--- src/rtl/barrel_pkg.sv ---
// Shared defaults and FSM state type for the barrel sequencer slice.
package barrel_pkg;

    localparam int unsigned WIDTH_DEF = 4;
    localparam int unsigned SELW_DEF  = 3;
    localparam int unsigned STEPW_DEF = 4;

    typedef enum logic [1:0] {
        IDLE  = 2'd0,
        SHIFT = 2'd1,
        OUT   = 2'd2
    } state_t;

endpackage

--- src/rtl/barrel_seq_ctrl_if.sv ---
// Request/response bus of the barrel sequencer.
// master = requester/consumer side, slave = controller side.
interface barrel_seq_ctrl_if
    import barrel_pkg::*;
#(
    parameter int unsigned WIDTH = WIDTH_DEF,
    parameter int unsigned SELW  = SELW_DEF,
    parameter int unsigned STEPW = STEPW_DEF
) ();

    logic             req_valid;
    logic             req_ready;
    logic [WIDTH-1:0] req_data;
    logic [SELW-1:0]  req_sel;
    logic [STEPW-1:0] req_steps;
    logic             rsp_valid;
    logic             rsp_ready;
    logic [WIDTH-1:0] rsp_data;
    logic             rsp_last;

    modport master (
        output req_valid, req_data, req_sel, req_steps, rsp_ready,
        input  req_ready, rsp_valid, rsp_data, rsp_last
    );

    modport slave (
        input  req_valid, req_data, req_sel, req_steps, rsp_ready,
        output req_ready, rsp_valid, rsp_data, rsp_last
    );

endinterface

--- src/rtl/barrel_seq_ctrl_barrel.sv ---
// Combinational barrel shifter: rotates the word left by (sel mod WIDTH).
module barrel
    import barrel_pkg::*;
#(
    parameter int unsigned WIDTH = WIDTH_DEF,
    parameter int unsigned SELW  = SELW_DEF
) (
    input  logic [WIDTH-1:0] in,
    input  logic [SELW-1:0]  sel,
    output logic [WIDTH-1:0] out
);

    logic [31:0] amt;

    // Rotate-left; amt==0 makes the right-hand term shift out completely.
    always_comb begin
        amt = 32'(sel) % 32'(WIDTH);
        out = (in << amt) | (in >> (32'(WIDTH) - amt));
    end

endmodule

--- src/rtl/barrel_seq_ctrl.sv ---
// Barrel sequencer: accepts a word, applies the barrel shifter a programmed
// number of times and emits the intermediate word after every pass.
module barrel_seq_ctrl
    import barrel_pkg::*;
#(
    parameter int unsigned WIDTH = WIDTH_DEF,
    parameter int unsigned SELW  = SELW_DEF,
    parameter int unsigned STEPW = STEPW_DEF
) (
    input  logic               clk,
    input  logic               rst,
    barrel_seq_ctrl_if.slave   bus,
    output logic               busy
);

    state_t           state;
    state_t           state_nx;
    logic [WIDTH-1:0] acc;
    logic [WIDTH-1:0] shf;
    logic [SELW-1:0]  sel_q;
    logic [STEPW-1:0] cnt;
    logic             accept;
    logic             rsp_hs;

    barrel #(
        .WIDTH (WIDTH),
        .SELW  (SELW)
    ) u_barrel (
        .in  (acc),
        .sel (sel_q),
        .out (shf)
    );

    // Handshake outputs; rst masks them so a same-cycle handshake is aborted.
    always_comb begin
        bus.req_ready = (state == IDLE) && !rst;
        bus.rsp_valid = (state == OUT) && !rst;
        bus.rsp_data  = acc;
        bus.rsp_last  = (state == OUT) && (cnt == '0) && !rst;
        busy          = (state != IDLE);
        accept        = bus.req_valid && bus.req_ready;
        rsp_hs        = bus.rsp_valid && bus.rsp_ready;
    end

    // Next-state decode.
    always_comb begin
        state_nx = state;
        case (state)
            IDLE: begin
                if (accept) begin
                    state_nx = (bus.req_steps == '0) ? OUT : SHIFT;
                end
            end
            SHIFT: begin
                state_nx = OUT;
            end
            OUT: begin
                if (rsp_hs) begin
                    state_nx = (cnt == '0) ? IDLE : SHIFT;
                end
            end
            default: begin
                state_nx = IDLE;
            end
        endcase
    end

    // State register.
    always_ff @(posedge clk) begin
        if (rst) begin
            state <= IDLE;
        end else begin
            state <= state_nx;
        end
    end

    // Datapath registers: capture on accept, one shifter pass per SHIFT cycle.
    always_ff @(posedge clk) begin
        if (rst) begin
            acc   <= '0;
            cnt   <= '0;
            sel_q <= '0;
        end else if (accept) begin
            acc   <= bus.req_data;
            cnt   <= bus.req_steps;
            sel_q <= bus.req_sel;
        end else if (state == SHIFT) begin
            acc   <= shf;
            cnt   <= cnt - STEPW'(1);
        end
    end

endmodule

--- src/flat_wrapper.sv ---
// flat-port wrapper written by rule: the top's interface ports become plain ports
module barrel_seq_ctrl_flat import barrel_pkg::*;
#(
    parameter int unsigned WIDTH = WIDTH_DEF,
    parameter int unsigned SELW  = SELW_DEF,
    parameter int unsigned STEPW = STEPW_DEF
)
  (clk, rst, busy, bus_req_valid, bus_req_data, bus_req_sel, bus_req_steps, bus_rsp_ready, bus_req_ready, bus_rsp_valid, bus_rsp_data, bus_rsp_last);
  barrel_seq_ctrl_if #(.WIDTH(WIDTH), .SELW(SELW), .STEPW(STEPW)) bus_i ();
  input  logic clk;
  input  logic rst;
  output logic busy;
  input wire logic [$bits(bus_i.req_valid)-1:0] bus_req_valid;
  input wire logic [$bits(bus_i.req_data)-1:0] bus_req_data;
  input wire logic [$bits(bus_i.req_sel)-1:0] bus_req_sel;
  input wire logic [$bits(bus_i.req_steps)-1:0] bus_req_steps;
  input wire logic [$bits(bus_i.rsp_ready)-1:0] bus_rsp_ready;
  output wire logic [$bits(bus_i.req_ready)-1:0] bus_req_ready;
  output wire logic [$bits(bus_i.rsp_valid)-1:0] bus_rsp_valid;
  output wire logic [$bits(bus_i.rsp_data)-1:0] bus_rsp_data;
  output wire logic [$bits(bus_i.rsp_last)-1:0] bus_rsp_last;
  assign bus_i.req_valid = bus_req_valid;
  assign bus_i.req_data = bus_req_data;
  assign bus_i.req_sel = bus_req_sel;
  assign bus_i.req_steps = bus_req_steps;
  assign bus_i.rsp_ready = bus_rsp_ready;
  assign bus_req_ready = bus_i.req_ready;
  assign bus_rsp_valid = bus_i.rsp_valid;
  assign bus_rsp_data = bus_i.rsp_data;
  assign bus_rsp_last = bus_i.rsp_last;
  barrel_seq_ctrl #(.WIDTH(WIDTH), .SELW(SELW), .STEPW(STEPW)) u_core (.clk(clk), .rst(rst), .bus(bus_i), .busy(busy));
endmodule
--- config.mk ---
export PLATFORM = ihp-sg13g2
export DESIGN_NAME = barrel_seq_ctrl_flat
export DESIGN_NICKNAME = d
export VERILOG_FILES = /design/src/rtl/barrel_pkg.sv /design/src/rtl/barrel_seq_ctrl_if.sv /design/src/rtl/barrel_seq_ctrl_barrel.sv /design/src/rtl/barrel_seq_ctrl.sv /design/src/flat_wrapper.sv
export SDC_FILE = /design/constraint.sdc
export NUM_CORES = 1
export LEC_CHECK = 0
export BUFFER_PORTS_ARGS = -buffer_cell sg13g2_buf_4
export CORE_AREA = 22 22 85 88
export CTS_CLUSTER_SIZE = 7
export DETAILED_ROUTE_END_ITERATION = 8
export DIE_AREA = 0 0 107 110
export PLACE_DENSITY = 0.69
export SYNTH_ARGS = -nofsm -noshare
export SYNTH_HDL_FRONTEND = slang
export SYNTH_HIERARCHICAL = 1
export SYNTH_SLANG_ARGS = --single-unit
--- constraint.sdc ---
create_clock -name clk -period 1.7 [get_ports clk]
set_input_delay 0.51 -clock clk [delete_from_list [all_inputs] [get_ports clk]]
set_output_delay 0.51 -clock clk [all_outputs]
set_load 0.05 [all_outputs]
; ---- Yosys cells after proc, flatten, opt, wreduce, memory -nomap -nowiden
; Cells that the tools add are included.
; W data, S select, Z words.
[word_totals]
word_cells = 35
output_inout_bits = 8
register_bits = 12
[op_classes]
n_eq_ne = 4
addsub = 2
n_reduce_logical = 13
mux = 9
bitwise = 1
shift = 2
[ops]
columns = cell, n
row1 = $shr A4 B32 Y4, 1
row2 = $mux W4, 4
row3 = $logic_not A4 Y1, 2
row4 = $logic_and A1 B1 Y1, 6
row5 = $mux W2, 3
row6 = $pmux W2 S3, 1
row7 = $ne A2 B1 Y1 const B, 2
row8 = $or A4 B4 Y4, 1
row9 = $reduce_bool A2 Y1, 2
row10 = $shl A4 B2 Y4, 1
row11 = $sub A3 B2 Y4 const A, 1
row12 = $sub A4 B1 Y4 const B, 1
row13 = $eq A2 B1 Y1 const B, 1
row14 = $eq A2 B2 Y1 const B, 1
row15 = $logic_not A2 Y1, 1
row16 = $reduce_and A2 Y1, 1
row17 = $logic_not A1 Y1, 1
row18 = $mux W1, 1

; ---- Depth between registers and ports, before layout
; Gate-level depths: netlist of the first run.
[depth]
word_depth = 5
ltp_mapped = 5
ltp_nobuf = 3

; ---- By module
; The synthesis of the first run kept the hierarchy.
[modules_own_cells]
columns = module, area_each_um2, n_inst, seq_area_each_um2, cells_per_inst
row1 = barrel_seq_ctrl, 1562.2, 1, 636.9, 94
row2 = barrel, 152.4, 1, 0.0, 4

; ---- Worst setup path after synthesis of the first run
; Ideal clock, no wire load.
[synth_path]
path_type = input -> output
startpoint = in rst
endpoint = out bus_rsp_last
stages = 4
path_slack_ns = 0.016
t_arrival_ns = 1.174
cell_sequence = buf_4 inv_1 and2_1 and2_1
[synth_between]
elab_chain_len = 2
[synth_lines]
columns = element, line
row1 = "start, declared", flat_wrapper.sv:11  ; input logic rst;
row2 = $logic_not A1 Y1, barrel_seq_ctrl.sv:39  ; bus.rsp_last = (state == OUT) && (cnt == '0) && !rst;
row3 = $logic_and A1 B1 Y1, barrel_seq_ctrl.sv:39
row4 = "end, declared", flat_wrapper.sv:21  ; output wire logic [$bits(bus_i.rsp_last)-1:0] bus_rsp_last;
; Every way passes these cells.

; ---- Worst setup path in the final report of the first run
; Ends and elaborated chain as after synthesis.

==> results of run 1 <==
==> worst min-delay path by stage <==
| stage | startpoint | endpoint | slack [ns] | cells past startpoint |
|---|---|---|---|---|
| 6_report | u_core/cnt[0] | u_core/cnt[0] | 0.40 | 2 |
| 5_1_grt | u_core/cnt[2] | u_core/cnt[2] | 0.43 | 2 |
| 4_1_cts | u_core/cnt[2] | u_core/cnt[2] | 0.41 | 2 |
| 3_5_place_dp | u_core/cnt[2] | u_core/cnt[2] | 0.39 | 2 |
| 3_3_place_gp | u_core/cnt[0] | u_core/cnt[0] | 0.38 | 2 |
| 2_1_floorplan | u_core/cnt[0] | u_core/cnt[0] | 0.34 | 2 |
==> registers in the layout (all words and copies together), names as in the netlist <==
name and count:
u_core/bus.rsp_data 4, u_core/cnt 4, u_core/sel_q 2, u_core/state 2
==> routing by layer <==
metal	wire length [microns]	GRT usage [%]	vias to the layer above
Metal5	3	0	-
Metal1	-	-	434
Metal3	1340	5.70	15
Metal4	53	0	2
Metal2	1920	11.1	366
==> through the flow <==
step	power (mW)	hold slack [ns]	util (%)
after floorplan	0.542	0.335	-
after global placement	0.590	0.381	49.4
after detailed placement	0.592	0.391	49.4
after CTS	0.683	0.412	50.1
after global routing	0.705	0.429	50.1
final	0.681	0.404	50.1
==> area by class of cell <==
cell class,count,area [sq um],area share (%)
timing repair buffer,30,372,18.4
tie,12,87.1,4.30
inverter,6,34.5,1.70
clock buffer,3,27.2,1.35
multi-input combinational,69,914,45.2
sequential,12,588,29.1
==> power groups by stage <==
| stage | clock network [mW] | logic [mW] | registers, mW |
|---|---|---|---|
| 3_3_place_gp | 0 | 0.150 | 0.439 |
| 4_1_cts | 0.0994 | 0.152 | 0.432 |
| 5_1_grt | 0.107 | 0.163 | 0.435 |
| 6_report | 0.0966 | 0.152 | 0.432 |
| 3_5_place_dp | 0 | 0.151 | 0.440 |
| 2_1_floorplan | 0 | 0.0973 | 0.445 |
==> worst max-delay path, cell delays in order <==
cell and delay, ns:
buf_4 0.07, inv_1 0.11, and2_1 0.13, and2_1 0.09, buf_4 0.12
==> impl_results.md, run 1 <==
* Setup WS post-layout at 0.165 ns
* Most common cell after layout, fill and taps aside: buf_4
* Worst setup EP type: output pin
* PD cells at 336 mW/mm^2
* Worst Tran Pin Value at 0.222 ns
* Mapped Area at 0.00164 sq mm
* Final period util at 90.3%
* CP endpoint: bus_rsp_last
* H-tree depth at 1
* Vias at 817
* Ant diodes at 0
* Crit Path Max Fanout at 7
* Worst r2r dst: u_core/bus.rsp_data[3]
* Rel. slew slack at 91.1%
* Status: finished, final reports clean
* Lkg Pwr at 137 nW
* # Max-Cap Violations at 0
* Pint at 525 uW
* Tap cells at 0
* Setup violators final at 0
* Synth-to-layout area growth at 23.5%
* Gp weighted congestion at 0.486
* Placed Instances at 129
* Residual DRC at 0
* Port bufs at 21
* Slew Limit Fails at 0
* Grt ovf at 0
* Resized cells post-CTS at 0
* CP startpoint kind: input pin
* Crit Path Category: input pin to output pin
* Clock Power Share at 14.2%
* Largest buffer count on any clock path at 2
* Hold WC Path Type: flip-flop to flip-flop
* Hold Violations, Final at 0
* Fillers at 240
* Routed Antenna Nets at 0
* Worst-path clk slew at 0.07 ns
* YS warnings at 5
* Post-Layout Cell Count at 132
* Worst Path Arrival at 1.03 ns
* Commonest cells after routing, fill and taps aside: buf_4, and3_1, dfrbpq_1, tiehi, a221oi_1
* Final net count at 149
* Hold_buf cts at 0
* Req. time, crit path at 1.19 ns
* DP HPWL at 2650 microns
* Clock Latency Late Sink at 0.17 ns
* Minimum clock period at 1.54 ns
* I/O pin count at 23
* Cells after synthesis at 95
* Initial core utilization at 40.5%
* Die W at 107 microns
* Peak VDD IR at 0.00306 V
* Max-fanout violation count at 0
* Worst R2R Setup Slack at 0.48 ns
* Setup_tns at 0 ns
* Vias per cell at 6.19
* Avg Inst Size Synth at 17.2 sq um
* Largest net degree at the start of global routing at 9
* Die ar. at 0.0118 sq mm
* Pre-Repair DR Iteration Count at 3
* Worst-case reg-to-reg path depth at 6
* Skew final at 0.00165 ns
* TritonCTS clock tree: done
* Vias in the first global route at 803
* CTS Buf Count at 3
* Setup bufs post-CTS at 0
* Switching Fraction at 22.9%
* Initial antenna violation count at 0
* Post-route cell area at 0.00202 sq mm
* CTS Sinks at 12
* Place WS at 0.160 ns
* WL final at 3310 microns
* # rows at 17
* Switch Pwr at 156 uW
* Core Area at 0.00404 sq mm
* Unrepaired setup endpoints after global routing: false
* Worst r2r src: u_core/state[0]
* Root Buffer: buf_2
* Dpl cell area at 0.00200 sq mm
* Flop pwr share at 63.5%
* Comb power frac at 22.3%
* Gr usage total at 4.05%
* CP startpoint: rst
* Share of layout cells above drive strength 1 at 22.0%
* First-pass GRT wire length at 5160 microns
* Fmax at 651 MHz
* Chip height at 110 microns
* Avg WL per Cell at 25.1 microns
* Starting DRT DRC Count at 142
Power figures use the tool's default switching activity.
==> run 2, diff against run 1 <==
--- a/config.mk
+++ b/config.mk
@@ -10,6 +10,7 @@
 export CTS_CLUSTER_SIZE = 7
 export DETAILED_ROUTE_END_ITERATION = 8
 export DIE_AREA = 0 0 107 110
+export GPL_TIMING_DRIVEN = 0
 export PLACE_DENSITY = 0.69
 export SYNTH_ARGS = -nofsm -noshare
 export SYNTH_HDL_FRONTEND = slang
==> run 2 against run 1 <==
Global-route usage up 0.29 points. Clock power fell by 4.8%. Die area unchanged. Clock-buffer cell count is the same. Setup slack lost 0.096 ns. Worst hold slack worse by 0.0086 ns. Register-to-register slack lost 0.04 ns. Flip-flop and latch count unchanged. Clock skew up 0.0040 ns. Largest power group unchanged. First-iteration DRC count shrank 49%. Critical path depth down 1. Via count is 0.12% lower.
==> impl_results.md, run 2 (synthesized netlist as in run 1, its figures left out) <==
* Initial antenna violation count at 0 (unchanged)
* Fmax at 613 MHz (was 651 MHz)
* Placed Instances at 131 (was 129)
* Min-delay src: u_core/cnt[0] (unchanged)
* Clock Latency Late Sink at 0.17 ns (about the same)
* Vias per cell at 6.09 (was 6.19)
* Worst r2r src: u_core/state[1] (was u_core/state[0])
* Port bufs at 19 (was 21)
* Crit Path Max Fanout at 8 (was 7)
* Worst setup EP type: output pin (unchanged)
* PD cells at 330 mW/mm^2 (was 336 mW/mm^2)
* # Max-Cap Violations at 0 (unchanged)
* TritonCTS clock tree: done (unchanged)
* Largest net degree at the start of global routing at 9 (unchanged)
* CTS Sinks at 12 (unchanged)
* Avg WL per Cell at 25.6 microns (was 25.1 microns)
* Fillers at 249 (was 240)
* Crit Path Category: input pin to output pin (unchanged)
* Vias in the first global route at 890 (was 803)
* Setup violators final at 0 (unchanged)
* Unrepaired setup endpoints after global routing: false (unchanged)
* Metal3 wire length at 1330 microns (was 1340 microns)
* Starting DRT DRC Count at 73 (was 142)
* Max-fanout violation count at 0 (unchanged)
* Worst r2r dst: u_core/cnt[2] (was u_core/bus.rsp_data[3])
* Metal2 wire length at 1970 microns (was 1920 microns)
* Crit-path max cell delay at 0.25 ns (was 0.13 ns)
* Largest buffer count on any clock path at 2 (unchanged)
* Slew Limit Fails at 0 (unchanged)
* Synth-to-layout area growth at 26.2% (was 23.5%)
* Root Buffer: buf_2 (unchanged)
* Hold path cells at 2 (unchanged)
* Tap cells at 0 (unchanged)
* Ant diodes at 0 (unchanged)
* Most used cell, CP: buf_4
* Cell Chain, Critical Path: buf_4 -> nor3_2 -> buf_8 -> buf_4 (was buf_4 -> inv_1 -> and2_1 -> and2_1 -> buf_4)
* Gp weighted congestion at 0.490 (was 0.486)
* H-tree depth at 1 (unchanged)
* Wire length on Metal4 at 128 microns (was 53 microns)
* Post-layout util at 51.2% (was 50.1%)
* Die ar. at 0.0118 sq mm (unchanged)
* Post-Layout Cell Count at 134 (was 132)
* Grt ovf at 0 (unchanged)
* Worst Hold End: u_core/cnt[0] (unchanged)
* Die W at 107 microns (unchanged)
* Setup_tns at 0 ns (unchanged)
* Chip height at 110 microns (unchanged)
* DP HPWL at 2810 microns (was 2650 microns)
* Peak VDD IR at 0.00310 V (was 0.00306 V)
* Routed Antenna Nets at 0 (unchanged)
* Initial core utilization at 40.5% (unchanged)
* Worst Path Arrival at 1.12 ns (was 1.03 ns)
* Hold Violations, Final at 0 (unchanged)
* I/O pin count at 23 (unchanged)
* Worst-path clk slew at 0.07 ns (about the same)
* CP startpoint kind: input pin (unchanged)
* Rel. slew slack at 87.7% (was 91.1%)
* Final period util at 96.0% (was 90.3%)
* Final net count at 151 (was 149)
* Worst R2R Setup Slack at 0.44 ns (was 0.48 ns)
* Lkg Pwr at 133 nW (was 137 nW)
* Core Area at 0.00404 sq mm (unchanged)
* Hold slack at 0.395 ns (was 0.404 ns)
* Req. time, crit path at 1.19 ns (about the same)
* Share of layout cells above drive strength 1 at 23.9% (was 22.0%)
* Skew final at 0.00563 ns (was 0.00165 ns)
* Most common cell after layout, fill and taps aside: buf_4 (unchanged)
* Status: finished, final reports clean (unchanged)
* WL final at 3430 microns (was 3310 microns)
* Worst path slowest cell: nor3_2 (was and2_1)
* CTS Buf Count at 3 (unchanged)
* CP delay by family, top: buffers and inverters (unchanged)
* # rows at 17 (unchanged)
* Commonest cells after routing, fill and taps aside: buf_4, and3_1, dfrbpq_1, tiehi, a221oi_1 (unchanged)
* Gr usage total at 4.34% (was 4.05%)
* Worst Tran Pin Value at 0.308 ns (was 0.222 ns)
* Worst-case reg-to-reg path depth at 6 (unchanged)
* Minimum clock period at 1.63 ns (was 1.54 ns)
* Pre-Repair DR Iteration Count at 4 (was 3)
* Hold_buf cts at 0 (unchanged)
* Number of buffers and inverters on the critical path at 3 (unchanged)
* First-pass GRT wire length at 5590 microns (was 5160 microns)
* Residual DRC at 0 (unchanged)
* Tot Pwr at 683 uW (was 681 uW)
* Hold WC Path Type: flip-flop to flip-flop (unchanged)
* Vias at 816 (was 817)
## run 2: cell types whose count changed in the layout (fill, tap and decap cells not counted)
cell     previous run  this run
buf_8               0         2
buf_2               4         5
buf_4              21        20
nor2b_1             6         5
nor2b_2             0         1
## run 2: cell type report
| type | count | area, sq um | area share [%] |
|---|---|---|---|
| Buffer | 7 | 94.3 | 4.56 |
| Clock buffer | 3 | 27.2 | 1.32 |
| Inverter | 6 | 34.5 | 1.67 |
| Multi-Input combinational cell | 69 | 918 | 44.4 |
| Sequential cell | 12 | 588 | 28.4 |
| Tie cell | 12 | 87.1 | 4.21 |
| Timing Repair Buffer | 25 | 319 | 15.4 |
## run 2: tightest hold or removal path: stages, from the launching register on
cell,delay (ns)
dfrbpq_1,0.25
nand2_1,0.05
a221oi_1,0.06
## run 2: how the worst max path moves through the flow
stage,startpoint,endpoint,slack (ns),cells past startpoint
global placement,rst,bus_req_ready,0.05,4
global route,rst,bus_req_ready,0.04,4
detailed placement,rst,bus_req_ready,0.07,4
finish,rst,bus_req_ready,0.07,4
floorplan,rst,bus_rsp_last,0.02,4
CTS,rst,bus_req_ready,0.07,4
## run 2: through the flow
stage	cell area [sq um]	worst slack (ns)
finish	2070	0.0688
global route	2070	0.0368
CTS	2060	0.0700
detailed placement	2040	0.0670
global placement	1990	0.0480
floorplan	1720	0.0165
## run 2: timing repair
action	in CTS	in global routing
gates resized for setup	0	1
hold endpoints to repair	0	0
setup endpoints to repair	0	1
setup buffers	0	0
## run 2: power by group
group	switching (mW)	internal, mW
clock	0.0564	0.0354
combinational	0.0746	0.0860
sequential	0.0219	0.408
total	0.153	0.530
## run 2: layer usage
layer,up-vias,GRT usage [%],share of wire [%]
Metal5,-,0,0
Metal4,0,0.0817,3.7
Metal3,30,5.96,39
Metal2,346,12.0,57
Metal1,440,-,-
==> run 3, diff against run 2 <==
--- a/config.mk
+++ b/config.mk
@@ -12,6 +12,7 @@
 export DIE_AREA = 0 0 107 110
 export GPL_TIMING_DRIVEN = 0
 export PLACE_DENSITY = 0.69
+export SETUP_SLACK_MARGIN = 0.4
 export SYNTH_ARGS = -nofsm -noshare
 export SYNTH_HDL_FRONTEND = slang
 export SYNTH_HIERARCHICAL = 1
==> run 3 against run 2 <==
Utilization rose by 6.0 points. First-iteration DRC count is 12% higher. Global-route usage is essentially flat. Sequential share of layout area shrank 2.8 points. Fmax grew 18%. Power rose by 4.5%. Largest power group unchanged. Clock power up 3.3%. Largest cell class unchanged. Clock-buffer cell count unchanged. Critical path depth rose by 1. Sequential power about the same. Flip-flop and latch count unchanged. Die area is the same.
==> impl_results.md, run 3 (synthesized netlist as in run 1, its figures left out) <==
* Status: finished, final reports clean (unchanged)
* Metal3 wire length at 1340 microns (was 1330 microns)
* CTS Buf Count at 3 (unchanged)
* CP startpoint kind: input pin (unchanged)
* Crit Path Max Fanout at 4 (was 8)
* Vias in the first global route at 882 (was 890)
* PD cells at 309 mW/mm^2 (was 330 mW/mm^2)
* Root Buffer: buf_2 (unchanged)
* Switch Pwr at 162 uW (was 153 uW)
* Peak VDD IR at 0.00235 V (was 0.00310 V)
* Switching Fraction at 22.7% (was 22.4%)
* Routed Antenna Nets at 0 (unchanged)
* Wire length on Metal4 at 139 microns (was 128 microns)
* Grt ovf at 0 (unchanged)
* # Max-Cap Violations at 0 (unchanged)
* Unrepaired setup endpoints after global routing: true (was false)
* Slew Limit Fails at 0 (unchanged)
* Ant diodes at 0 (unchanged)
* Worst-path clk slew at 0.07 ns (about the same)
* Final net count at 161 (was 151)
* Place WS at 0.0926 ns (was 0.0670 ns)
* Setup violators final at 0 (unchanged)
* Skew final at 0.00498 ns (was 0.00563 ns)
* Vias at 850 (was 816)
* Initial antenna violation count at 0 (unchanged)
* DP HPWL at 2670 microns (was 2810 microns)
* Pint at 551 uW (was 530 uW)
* Hold WC Path Type: flip-flop to flip-flop (unchanged)
* Worst Path Arrival at 0.88 ns (was 1.12 ns)
* Share of layout cells above drive strength 1 at 29.2% (was 23.9%)
* Hold_buf cts at 0 (unchanged)
* Lkg Pwr at 123 nW (was 133 nW)
* Die W at 107 microns (unchanged)
* Clock Latency Late Sink at 0.17 ns (about the same)
* Commonest cells after routing, fill and taps aside: buf_4, buf_1, and3_1, tiehi (was buf_4, and3_1, dfrbpq_1, tiehi, a221oi_1)
* Gr usage total at 4.32% (was 4.34%)
* Die ar. at 0.0118 sq mm (unchanged)
* H-tree depth at 1 (unchanged)
* First-pass GRT wire length at 5620 microns (was 5590 microns)
* Initial core utilization at 40.5% (unchanged)
* I/O pin count at 23 (unchanged)
* Metal2 wire length at 2070 microns (was 1970 microns)
* Setup WS post-layout at 0.312 ns (was 0.0688 ns)
* Vias per cell at 5.90 (was 6.09)
* Avg WL per Cell at 24.6 microns (was 25.6 microns)
* Max-fanout violation count at 0 (unchanged)
* Most common cell after layout, fill and taps aside: buf_4 (unchanged)
* Minimum clock period at 1.39 ns (was 1.63 ns)
* Worst Tran Pin Value at 0.206 ns (was 0.308 ns)
* Worst setup EP type: output pin (unchanged)
* Flop pwr share at 60.5% (was 63.0%)
* Clock Power Share at 13.3% (was 13.5%)
* Highest metal used: Metal4 (unchanged)
* Setup_tns at 0 ns (unchanged)
* Starting DRT DRC Count at 82 (was 73)
* TritonCTS clock tree: done (unchanged)
* Req. time, crit path at 1.19 ns (about the same)
* Largest buffer count on any clock path at 2 (unchanged)
* Tap cells at 0 (unchanged)
* Chip height at 110 microns (unchanged)
* Final period util at 81.7% (was 96.0%)
* Pre-Repair DR Iteration Count at 4 (unchanged)
* Largest net degree at the start of global routing at 9 (unchanged)
* Core Area at 0.00404 sq mm (unchanged)
* Synth-to-layout area growth at 41.0% (was 26.2%)
* Residual DRC at 0 (unchanged)
* Fmax at 720 MHz (was 613 MHz)
* Gp weighted congestion at 0.474 (was 0.490)
* Crit Path Category: input pin to output pin (unchanged)
* Rel. slew slack at 91.8% (was 87.7%)
* WL final at 3540 microns (was 3430 microns)
* Comb power frac at 26.2% (was 23.5%)
* Hold Violations, Final at 0 (unchanged)
* Port bufs at 19 (unchanged)
* # rows at 17 (unchanged)
* CTS Sinks at 12 (unchanged)
-- run 3: changes by cell type in the layout (fill, tap and decap cells not counted), moves of 2 or more --
cell      before  now
and2_2         0    2
dfrbpq_1      12   10
buf_16         0    3
buf_4         20   16
buf_2          5    7
buf_8          2    5
dfrbpq_2       0    2
buf_1          8   14
and2_1         3    1
-- run 3: through the flow --
| step | area, sq um | hold slack, ns | total power [mW] | util [%] | instances |
|---|---|---|---|---|---|
| 5_1_grt | 2310 | 0.406 | 0.743 | 57.2 | 144 |
| 2_1_floorplan | 1770 | 0.335 | 0.547 | - | 106 |
| 3_5_place_dp | 2080 | 0.375 | 0.602 | 51.6 | 131 |
| 4_1_cts | 2240 | 0.405 | 0.711 | 55.5 | 140 |
| 6_report | 2310 | 0.373 | 0.714 | 57.2 | 144 |
| 3_3_place_gp | 2040 | 0.384 | 0.597 | 50.5 | 125 |
-- run 3: repair_timing --
action	CTS	global route
setup buffers	6	4
endpoints found under the setup margin	10	8
resized for setup	10	6
cloned	0	0
pin swaps	2	2
-- run 3: per-layer routing --
metal / up-vias / GRT usage, %
Metal1: 457 / -
Metal2: 364 / 11.9
Metal5: - / 0
Metal3: 29 / 6.02
Metal4: 0 / 0
-- run 3: worst max-delay path, stage by stage --
cell and delay, ns:
buf_16 0.06, inv_8 0.02, and2_2 0.09, and2_2 0.10, buf_8 0.09
-- run 3: power groups by stage --
stage,sequential (mW),clock [mW],combinational [mW]
final,0.432,0.0950,0.187
after global routing,0.434,0.109,0.199
after CTS,0.431,0.0991,0.181
after detailed placement,0.438,0,0.164
after global placement,0.438,0,0.160
after floorplan,0.445,0,0.102
-- run 3: layout make-up --
| class | instances | area [sq um] |
|---|---|---|
| plain buffers | 7 | 140 |
| repair buffers | 35 | 484 |
| clock buffers | 3 | 27.2 |
| inverters | 6 | 47.2 |
| multi-input cells | 69 | 933 |
| flip-flops and latches | 12 | 591 |
| tie cells | 12 | 87.1 |
| fillers | 231 | 1730 |
-- run 3: final timing paths --
check	from	to	slack (ns)	depth (start not counted)
worst min-delay path	u_core/cnt[0]	u_core/cnt[0]	0.37	2
worst max register to register	u_core/state[0]	u_core/cnt[2]	0.58	7
worst max-delay path	rst	bus_rsp_last	0.31	5
worst min register to register	u_core/cnt[0]	u_core/cnt[0]	0.37	2
